==> src/rtl/fwd_scoreboard_unit.sv <==
// EX-stage hazard unit: operand/store-data forwarding from NUM_STG write stages and a
// completion bus, plus a scoreboard that stalls on long-latency RAW, WAW and full conditions.
module fwd_scoreboard_unit #(
   parameter int NUM_STG  = 3,
   parameter int SB_DEPTH = 4,
   parameter int AW       = 5,
   parameter int CNT_W    = 16,
   localparam int SEL_W   = $clog2(NUM_STG + 2),
   localparam int CW      = $clog2(SB_DEPTH + 1)
) (
   input  logic                  clk,
   input  logic                  rst,
   input  logic [NUM_STG-1:0]    stg_we,
   input  logic [NUM_STG*AW-1:0] stg_rd,
   input  logic [AW-1:0]         ex_rs1,
   input  logic [AW-1:0]         ex_rs2,
   input  logic [1:0]            ex_use,
   input  logic [AW-1:0]         me_rs2,
   input  logic                  iss_valid,
   input  logic [AW-1:0]         iss_rd,
   input  logic                  cpl_valid,
   input  logic [AW-1:0]         cpl_rd,
   output logic [SEL_W-1:0]      fwd_a,
   output logic [SEL_W-1:0]      fwd_b,
   output logic [SEL_W-1:0]      fwd_c,
   output logic                  ex_stall,
   output logic [CW-1:0]         sb_count,
   output logic                  cpl_err,
   output logic [CNT_W-1:0]      stall_cnt
);

   logic [SB_DEPTH-1:0] ent_valid;
   logic [AW-1:0]       ent_rd [SB_DEPTH];

   logic [SB_DEPTH-1:0] cpl_match;
   logic [SB_DEPTH-1:0] valid_after;
   logic [SB_DEPTH-1:0] alloc_oh;
   logic [SB_DEPTH-1:0] valid_next;
   logic [CW-1:0]       count_next;
   logic                cpl_go;
   logic                cpl_miss;
   logic                iss_go;
   logic                iss_waw;
   logic                iss_full;
   logic                iss_accept;
   logic                pend_hit;
   logic                alloc_found;

   // Scan from oldest to youngest so the lowest matching stage overwrites older ones.
   function automatic logic [SEL_W-1:0] pick_src(input logic [AW-1:0] rs, input logic en,
                                                 input int unsigned first);
      logic [SEL_W-1:0] sel;
      sel = '0;
      if (en && (rs != '0)) begin
         if (cpl_valid && (cpl_rd == rs)) sel = SEL_W'(NUM_STG + 1);
         for (int unsigned i = NUM_STG; i > first; i--) begin
            if (stg_we[i-1] && (stg_rd[(i-1)*AW +: AW] == rs)) sel = SEL_W'(i);
         end
      end
      return sel;
   endfunction

   always_comb begin
      fwd_a = pick_src(ex_rs1, ex_use[0], 0);
      fwd_b = pick_src(ex_rs2, ex_use[1], 0);
      fwd_c = pick_src(me_rs2, 1'b1, 1);
   end

   always_comb begin
      pend_hit = 1'b0;
      for (int unsigned e = 0; e < SB_DEPTH; e++) begin
         if (ent_valid[e]) begin
            if (ex_use[0] && (ex_rs1 != '0) && (ex_rs1 == ent_rd[e]) && (fwd_a == '0))
               pend_hit = 1'b1;
            if (ex_use[1] && (ex_rs2 != '0) && (ex_rs2 == ent_rd[e]) && (fwd_b == '0))
               pend_hit = 1'b1;
         end
      end
   end

   // Completion is applied before the issue checks, so a slot or rd freed this cycle
   // is immediately available to a same-cycle issue.
   always_comb begin
      cpl_go = cpl_valid && (cpl_rd != '0);
      for (int unsigned e = 0; e < SB_DEPTH; e++)
         cpl_match[e] = cpl_go && ent_valid[e] && (ent_rd[e] == cpl_rd);
      cpl_miss    = cpl_go && (cpl_match == '0);
      valid_after = ent_valid & ~cpl_match;

      iss_go  = iss_valid && (iss_rd != '0);
      iss_waw = 1'b0;
      for (int unsigned e = 0; e < SB_DEPTH; e++)
         if (valid_after[e] && (ent_rd[e] == iss_rd)) iss_waw = 1'b1;
      iss_full   = &valid_after;
      ex_stall   = pend_hit || (iss_go && (iss_full || iss_waw));
      iss_accept = iss_go && !ex_stall;

      alloc_oh    = '0;
      alloc_found = 1'b0;
      for (int unsigned e = 0; e < SB_DEPTH; e++) begin
         if (!valid_after[e] && !alloc_found) begin
            alloc_oh[e] = 1'b1;
            alloc_found = 1'b1;
         end
      end

      valid_next = valid_after | (iss_accept ? alloc_oh : '0);
      count_next = '0;
      for (int unsigned e = 0; e < SB_DEPTH; e++)
         count_next = count_next + CW'(valid_next[e]);
   end

   always_ff @(posedge clk) begin
      if (rst) begin
         ent_valid <= '0;
         sb_count  <= '0;
         cpl_err   <= 1'b0;
         stall_cnt <= '0;
         for (int unsigned e = 0; e < SB_DEPTH; e++) ent_rd[e] <= '0;
      end else begin
         ent_valid <= valid_next;
         sb_count  <= count_next;
         if (cpl_miss) cpl_err <= 1'b1;
         if (ex_stall && (stall_cnt != '1)) stall_cnt <= stall_cnt + 1'b1;
         for (int unsigned e = 0; e < SB_DEPTH; e++)
            if (iss_accept && alloc_oh[e]) ent_rd[e] <= iss_rd;
      end
   end

endmodule

==> config.mk <==
export PLATFORM = asap7
export DESIGN_NAME = fwd_scoreboard_unit
export DESIGN_NICKNAME = d
export VERILOG_FILES = /design/src/rtl/fwd_scoreboard_unit.sv
export SDC_FILE = /design/constraint.sdc
export NUM_CORES = 1
export LEC_CHECK = 0
export BUFFER_PORTS_ARGS = -buffer_cell BUFx2_ASAP7_75t_R
export CAP_MARGIN = 0
export CORE_ASPECT_RATIO = 0.7
export CORE_MARGIN = 1
export CORE_UTILIZATION = 45
export CORNER = TC
export CTS_BUF_LIST = BUFx8_ASAP7_75t_R
export DETAILED_ROUTE_END_ITERATION = 10
export PLACE_DENSITY = 0.76
export SLEW_MARGIN = 0
export SYNTH_ARGS = -nofsm -noshare
export SYNTH_HDL_FRONTEND = slang
export SYNTH_SLANG_ARGS = --single-unit
export TNS_END_PERCENT = 30
==> constraint.sdc <==
# times in ps, capacitances in fF
create_clock -name clk -period 540 [get_ports clk]
set_clock_uncertainty 10 [all_clocks]
set_input_delay 27 -clock clk [delete_from_list [all_inputs] [get_ports clk]]
set_output_delay 27 -clock clk [all_outputs]
set_load 1 [all_outputs]
==> results of run 1 <==
## registers in the layout (all words and copies together) (netlist names)
register and flops:
cpl_err 1, ent_rd 20, stall_cnt 16, ent_valid 4
sb_count 3
## synth_stat cells, drive strengths merged (2+ instances only)
cell type / n / area share, %
OR2: 7 / 0.91
OR5: 6 / 1.0
AND4: 21 / 3.2
AND5: 10 / 1.7
NAND2: 24 / 3.1
OAI22: 4 / 0.86
AND2: 17 / 2.2
NAND3: 2 / 0.48
DFFHQN: 44 / 19
INV: 57 / 3.8
AOI221: 7 / 2.1
AOI211: 2 / 0.52
XOR2: 77 / 18
AO32: 2 / 0.35
XNOR2: 39 / 9.3
BUF: 45 / 6.5
NOR2: 16 / 2.1
OR4: 27 / 4.1
OAI21: 13 / 2.2
AND3: 24 / 3.1
AOI21: 9 / 1.6
OR3: 24 / 3.1
AO22: 5 / 0.97
OA21: 7 / 1.1
OA211: 21 / 3.6
AO221: 2 / 0.43
OA22: 2 / 0.43
AO21: 18 / 2.3
## cell type report
cell class	instances	area share [%]
multi-input combinational	391	60.8
clock buffer	5	1.11
sequential	44	16.2
tap	74	2.73
timing repair buffer	149	15.7
inverter	57	3.21
clock inverter	2	0.185
## logic make-up after synthesis
logic type | synth area share (%)
DFF | 19.0
and+or+nand+nor | 25.3
adders and majority gates | 0.302
buffers and inverters | 10.2
xor gates and xnor gates | 27.7
AOI/OAI and AO/OA | 17.5
## report_power, final
group	switching, W	internal [W]
Clock	0.0000334	0.0000330
Sequential	0.00000329	0.000101
Combinational	0.0000469	0.0000610
## worst min path at each step
stage                                     from                          to  slack [ps]  depth (start not counted)
floorplan            stall_cnt[4]$_SDFFE_PP0P_   stall_cnt[4]$_SDFFE_PP0P_          44                          1
global placement    stall_cnt[15]$_SDFFE_PP0P_  stall_cnt[15]$_SDFFE_PP0P_          47                          1
detailed placement  stall_cnt[15]$_SDFFE_PP0P_  stall_cnt[15]$_SDFFE_PP0P_          47                          1
CTS                                        rst  stall_cnt[15]$_SDFFE_PP0P_           8                          2
global route                               rst  stall_cnt[15]$_SDFFE_PP0P_          11                          2
finish                                     rst  stall_cnt[15]$_SDFFE_PP0P_           9                          2
## critical path: cells and delay by family, from the launching register on
family / cells / cell delay, ps
simple gates: 8 / 252
compound gates: 4 / 87
flops: 1 / 67
fa+ha+maj: 1 / 57
buf+inv: 2 / 51
## per-stage QoR
stage               utilization, %  setup WS [ps]
floorplan                        -          -66.2
global placement              52.9           7.17
detailed placement            52.9         -0.180
CTS                           53.6           3.20
global route                  54.2          -8.00
finish                        54.2           2.53
## repair_timing
action / CTS / global route
setup buffers: 0 / 8
gates resized for setup: 0 / 1
endpoints found under the setup margin: 0 / 1
## metal layers
| metal | share of wire [%] | wire length (microns) | track usage, % |
|---|---|---|---|
| M2 | 39 | 666 | 25.6 |
| M3 | 41 | 698 | 16.9 |
| M4 | 16 | 263 | 3.86 |
| M5 | 3.5 | 59 | 2.21 |
| M6 | 0 | 0 | 0 |
| M7 | 0 | 0 | 0 |
==> run metrics, run 1 <==
run status=completed; Max-slew headroom=64.5%; Req. time, crit path=568 ps; drt pass-1 iters=3; Core Region=146 sq um; Tmin final=537 ps; startpoint types=register; CP Cell Sequence=BUFx3 > AOI21x1 > AND3x1 > AOI21x1 > AO22x1 > OR3x1 > AND2x2 > OR4x1 > OR3x1 > NAND2x2 > FAx1 > INVx1 > AND3x1 > AND4x2 > AO211x2; Row Count=37; final setup TNS=0 ps; clock slew at reported path FFs=17 ps; DRT iter0 DRCs=132; mapped cell area=67.5 sq um; CTS Root Cell=BUFx8; Multi-input gate area=48.0 sq um; CP startpoint=ent_rd[2][1]$_SDFFCE_PN0P_; Die Ht=12.2 microns; Max Slew Vio Count=0; wire per inst=2.34 microns; Top FF cell, synth=DFFHQNx1; nets@finish=698; register-to-register setup slack=3 ps; GRT overflow=0; Yosys Warn Count=1; VDD IR-drop max=1430 uV; GRT Util Overall=9.91%; syn nets=587; reg2reg start=ent_rd[2][1]$_SDFFCE_PN0P_; Initial Util=46.4%; worst-margin pin slew=114 ps; most common cell after layout, fill and taps aside=BUFx2; Max clock buf depth=2; Syn Area/Cell=0.126 sq um; placed cell count=707; Syn Inst Count=537; CP endpoint=sb_count[1]$_SDFF_PP0_; first-pass GRT wire length=2.59 mm; vias in the first global route=5069; I/O Pins=79; Leak Pwr=72.0 nW; worst-skew pair later-pin latency=50 ps; Final Instance Area=79.0 sq um; total number of vias=5563; CTS tree=done; HPWL Detailed=1.39 mm; critical path's slowest cell=DFFHQNx1; Register Area=12.8 sq um; Final ANT Viol Nets=0; Ant. Diodes=0; die span in x=16.6 microns; via-per-instance ratio=7.70; final std cells w/o fill=722; Fmax=1.86 GHz; Yosys reg bits=44; CP Class=register to register; slowest stage delay, CP=67 ps; sequential share of the synthesized area=19.0%; I/O Buffers=78; DR DRC count=0; final-report hold violation count=0; FF-to-FF End=sb_count[1]$_SDFF_PP0_; RD Place Congestion=0.623; fill count=733; pin count of the biggest net entering global routing=25; Crit Path Max Fanout=5; period utilization=99.5%; Max Cap Violations=0; share of layout cells above drive strength 1=50.9%; setup violators final=0; Pwr Density=3530 nW/um^2; wirelength, routed=1.69 mm; R2R depth=15; TritonCTS Buffers=5; RSZ-0062 raised after global routing=yes; Area growth, synth to finish=17.0%; Post-synth ARST share=0%; placed cell area=77.1 sq um; crit path capture type=register; most frequent cells in the layout=BUFx2, XOR2x2, BUFx3, INVx1, DFFHQNx1; Final Total Pwr=0.000279 W; hold buffer count at CTS=0; DIE AREA=204 sq um; Hold WC Path Type=input port to register; clock sink count=44; H-tree level count=2; Yosys cell types=40; final hold slack=8.80 ps; critical path arrival=565 ps
Power figures use the tool's default switching activity.
==> run 2: changes to the inputs <==
==> constraint.sdc (replaced) <==
# times in ps, capacitances in fF
create_clock -name clk -period 486 [get_ports clk]
set_clock_uncertainty 10 [all_clocks]
set_input_delay 24.3 -clock clk [delete_from_list [all_inputs] [get_ports clk]]
set_output_delay 24.3 -clock clk [all_outputs]
set_load 1 [all_outputs]
==> run metrics, run 2 (same netlist as run 1, synthesis figures left out) <==
run status=finished, violations left; failing checks=setup timing; final std cells w/o fill=767; DIE AREA=204 sq um; Ant. Diodes=0; clock sink count=44; GRT Util Overall=10.2%; setup violators final=3; Max Cap Violations=0; final setup TNS=-120 ps; H-tree level count=2; RD Place Congestion=0.652; DR DRC count=0; Tmin final=537 ps; Crit Path Max Fanout=7; DRT iter0 DRCs=135; HPWL Detailed=1.46 mm; first-pass GRT wire length=2.67 mm; Fmax=1.86 GHz; period utilization=111%; top flop regs=ent_rd (20), stall_cnt (16), ent_valid (4); CTS Root Cell=BUFx8; fill count=706; clock slew at reported path FFs=18 ps; Pwr Density=3900 nW/um^2; Max Slew Vio Count=0; worst-skew pair later-pin latency=50 ps; nets@finish=742; via-per-instance ratio=7.51; wire per inst=2.29 microns; most frequent cells in the layout=BUFx3, BUFx2, XOR2x2, INVx1, DFFHQNx1; I/O Pins=79; crit path capture type=register; Leak Pwr=76.7 nW; hold buffer count at CTS=0; Area growth, synth to finish=22.7%; die span in x=16.6 microns; I/O Buffers=78; total number of vias=5764; share of layout cells above drive strength 1=54.3%; pin count of the biggest net entering global routing=25; final worst slack=-51.4 ps; wirelength, routed=1.75 mm; VDD IR-drop max=1670 uV; vias in the first global route=5352; Max-slew headroom=64.9%; startpoint types=register; Req. time, crit path=514 ps; most common cell after layout, fill and taps aside=BUFx3; Die Ht=12.2 microns; final-report hold violation count=0; Largest register FFs=20; placed cell count=750; CP Class=register to register; final hold slack=5.11 ps; RSZ-0062 raised after global routing=yes; GRT overflow=0; critical path arrival=565 ps; Core Region=146 sq um; drt pass-1 iters=4; Biggest register=ent_rd; Max clock buf depth=2; Row Count=37; CTS tree=done; worst-margin pin slew=112 ps; Initial Util=46.4%; TritonCTS Buffers=5; Final ANT Viol Nets=0; Hold WC Path Type=input port to register
[run 2: worst max-delay path: stages (launching register included)]
cell	delay, ps
DFFHQNx1	68
BUFx3	34
AO22x1	28
OR5x1	52
OR2x2	29
NAND2x1	14
OA21x2	23
AO221x1	25
OR4x1	21
BUFx3	28
NAND2x1	18
FAx1	58
INVx1	23
AND3x1	31
AND4x2	37
AO211x2	24
[run 2: layer usage]
layer,wire length [microns],vias to the layer above,track usage (%)
M1,-,2155,-
M2,678,3056,25.5
M3,737,476,18.3
M4,269,77,3.63
M5,67,0,2.54
M6,0,0,0
M7,0,-,0
[run 2: worst paths after layout]
| check | start | end | slack [ps] | cells after the start |
|---|---|---|---|---|
| max | ent_rd[3][2]$_SDFFCE_PN0P_ | sb_count[1]$_SDFF_PP0_ | -51 | 15 |
| min | rst | stall_cnt[15]$_SDFFE_PP0P_ | 5 | 2 |
| max reg2reg | ent_rd[3][2]$_SDFFCE_PN0P_ | sb_count[1]$_SDFF_PP0_ | -51 | 15 |
| min reg2reg | stall_cnt[15]$_SDFFE_PP0P_ | stall_cnt[15]$_SDFFE_PP0P_ | 48 | 1 |
[run 2: area by class of cell]
class	instances	area, sq um	area share, %
multi-input combinational	391	48.2	58.2
timing repair buffer	193	16.0	19.4
sequential	44	12.8	15.5
inverter	57	2.54	3.06
tap	74	2.16	2.60
clock buffer	5	0.875	1.06
clock inverter	3	0.219	0.264
[run 2: power breakdown]
part,switching [W],internal [W],total [W]
registers,0.00000315,0.000113,0.000116
clock network,0.0000393,0.0000375,0.0000768
logic,0.0000550,0.0000752,0.000130
[run 2: metrics by stage]
step	setup slack (ps)	utilization (%)	cell area (sq um)	power [W]
3_3_place_gp	-44.5	55.4	80.6	0.000243
5_1_grt	-64.6	56.9	82.9	0.000330
4_1_cts	-35.9	56.8	82.7	0.000322
6_report	-51.4	56.9	82.9	0.000323
2_1_floorplan	-120	-	67.6	0.000212
3_5_place_dp	-50.7	55.4	80.6	0.000245
[run 2: repair_timing]
action	4_1_cts	5_1_grt
endpoints found under the setup margin	2	3
gates resized for setup	2	0
cloned	0	0
setup buffers	7	2
pin swaps	12	2
==> run 3: changes to the inputs <==
--- a/config.mk
+++ b/config.mk
@@ -7,13 +7,15 @@
 export LEC_CHECK = 0
 export BUFFER_PORTS_ARGS = -buffer_cell BUFx2_ASAP7_75t_R
 export CAP_MARGIN = 0
+export CELL_PAD_IN_SITES_DETAIL_PLACEMENT = 0
+export CELL_PAD_IN_SITES_GLOBAL_PLACEMENT = 1
 export CORE_ASPECT_RATIO = 0.7
 export CORE_MARGIN = 1
-export CORE_UTILIZATION = 45
+export CORE_UTILIZATION = 42
 export CORNER = TC
 export CTS_BUF_LIST = BUFx8_ASAP7_75t_R
 export DETAILED_ROUTE_END_ITERATION = 10
-export PLACE_DENSITY = 0.76
+export PLACE_DENSITY = 0.87
 export SLEW_MARGIN = 0
 export SYNTH_ARGS = -nofsm -noshare
 export SYNTH_HDL_FRONTEND = slang
==> run metrics, run 3 (same netlist as run 1, synthesis figures left out) <==
final-report hold violation count=0; Final Instance Area=82.2 sq um; Pwr Density=3880 nW/um^2; pin count of the biggest net entering global routing=30; Core Region=155 sq um; nets@finish=737; DRT iter0 DRCs=129; reg2reg start=ent_rd[1][4]$_SDFFCE_PN0P_; period utilization=110%; routed length on M2=671 microns; wire per inst=2.36 microns; hold buffer count at CTS=0; HPWL Detailed=1.50 mm; placed cell area=80.7 sq um; first-pass GRT wire length=2.75 mm; die span in x=17.2 microns; Leak Pwr=75.8 nW; RD Place Congestion=0.635; total number of vias=5709; Ant. Diodes=0; FF-to-FF End=sb_count[1]$_SDFF_PP0_; vias in the first global route=5424; share of layout cells above drive strength 1=53.6%; Max clock buf depth=2; placed cell count=751; I/O Buffers=78; Largest register FFs=20; Hold Startpoint=rst; H-tree level count=2; I/O Pins=79; critical path arrival=560 ps; Crit Path Max Fanout=7; DIE AREA=216 sq um; Max Cap Violations=0; worst hold stages=2; most common cell after layout, fill and taps aside=BUFx3; GRT overflow=0; CTS tree=done; Row Count=38; worst-margin pin slew=87.8 ps; crit path capture type=register; drt pass-1 iters=4; final std cells w/o fill=763; top flop regs=ent_rd (20), stall_cnt (16), ent_valid (4); via-per-instance ratio=7.48; Tmin final=533 ps; R2R depth=14; startpoint types=register; register-to-register setup slack=-47 ps; worst-skew pair later-pin latency=49 ps; CTS Root Cell=BUFx8; Final Total Pwr=0.000319 W; RSZ-0062 raised after global routing=yes; post-layout utilization of the core=53.0%; Req. time, crit path=513 ps; wirelength, routed=1.80 mm; failing checks=setup timing; Final ANT Viol Nets=0; M4 wire len=260 microns; Biggest register=ent_rd; routed wl M3=791 microns; Hold WC Path Type=input port to register; CP Class=register to register; Max-slew headroom=72.6%; clock slew at reported path FFs=18 ps; Die Ht=12.6 microns; TritonCTS Buffers=5; Fmax=1.88 GHz; GRT Util Overall=9.92%; Initial Util=43.5%; WHS Endpoint=stall_cnt[15]$_SDFFE_PP0P_; DR DRC count=0; Max Slew Vio Count=0; final hold slack=4.39 ps; clock sink count=44; Area growth, synth to finish=21.7%; VDD IR-drop max=1800 uV; final worst slack=-46.9 ps; setup violators final=3; most frequent cells in the layout=BUFx3, BUFx2, XOR2x2, INVx1, DFFHQNx1; run status=finished, violations left
[run 3: worst max path at each step]
stage                                           from                endpoint  slack, ps  cells after the start
final                     ent_rd[1][4]$_SDFFCE_PN0P_  sb_count[1]$_SDFF_PP0_        -47                     14
after global routing      ent_rd[1][4]$_SDFFCE_PN0P_  sb_count[1]$_SDFF_PP0_        -57                     14
after CTS                 ent_rd[1][3]$_SDFFCE_PN0P_  sb_count[1]$_SDFF_PP0_        -44                     14
after detailed placement                   cpl_rd[4]  sb_count[1]$_SDFF_PP0_        -52                     15
after global placement                     cpl_rd[4]  sb_count[1]$_SDFF_PP0_        -46                     15
after floorplan           ent_rd[1][3]$_SDFFCE_PN0P_  sb_count[1]$_SDFF_PP0_       -120                     16
[run 3: power breakdown]
| group | switching, W | total, W | internal (W) |
|---|---|---|---|
| combinational | 0.0000547 | 0.000130 | 0.0000749 |
| sequential | 0.00000301 | 0.000116 | 0.000113 |
| clock | 0.0000364 | 0.0000732 | 0.0000368 |
[run 3: cell type report]
class                   instances  area (sq um)
flip-flops and latches         44          12.8
fillers                       767          73.0
clock buffers                   5         0.875
clock inverters                 2         0.146
repair buffers                188          15.7
well taps                      76          2.22
inverters                      57          2.54
multi-input cells             391          47.9
[run 3: repair_timing]
action / in CTS / in global routing
setup endpoints to repair: 2 / 3
pin swaps: 3 / 3
endpoints found under the hold margin: 0 / 0
setup buffers: 3 / 2
gates resized for setup: 0 / 0
[run 3: routing by layer]
layer	GRT usage (%)	share of wire, %	vias up
M1	-	-	2147
M2	23.5	37	3041
M3	18.5	44	427
M4	3.64	14	94
M5	2.77	4.1	0
M6	0	0	0
M7	0	0	-
[run 3: through the flow]
stage | setup WS, ps | TNS (ps)
floorplan | -120 | -256
global placement | -45.8 | -68.6
detailed placement | -51.8 | -77.8
CTS | -43.9 | -80.8
global route | -57.2 | -137
finish | -46.9 | -105
[run 3: worst max-delay path, cell delays in order, from the launching register on]
cell and delay [ps]:
DFFHQNx1 61, AND2x2 28, OR4x1 46, OA31x2 31, AO22x1 28, OR3x1 31, AND2x2 23, OR4x1 40
BUFx3 29, NAND2x1 22, FAx1 60, INVx1 21, AND3x1 30, AND4x2 36, AO211x2 24
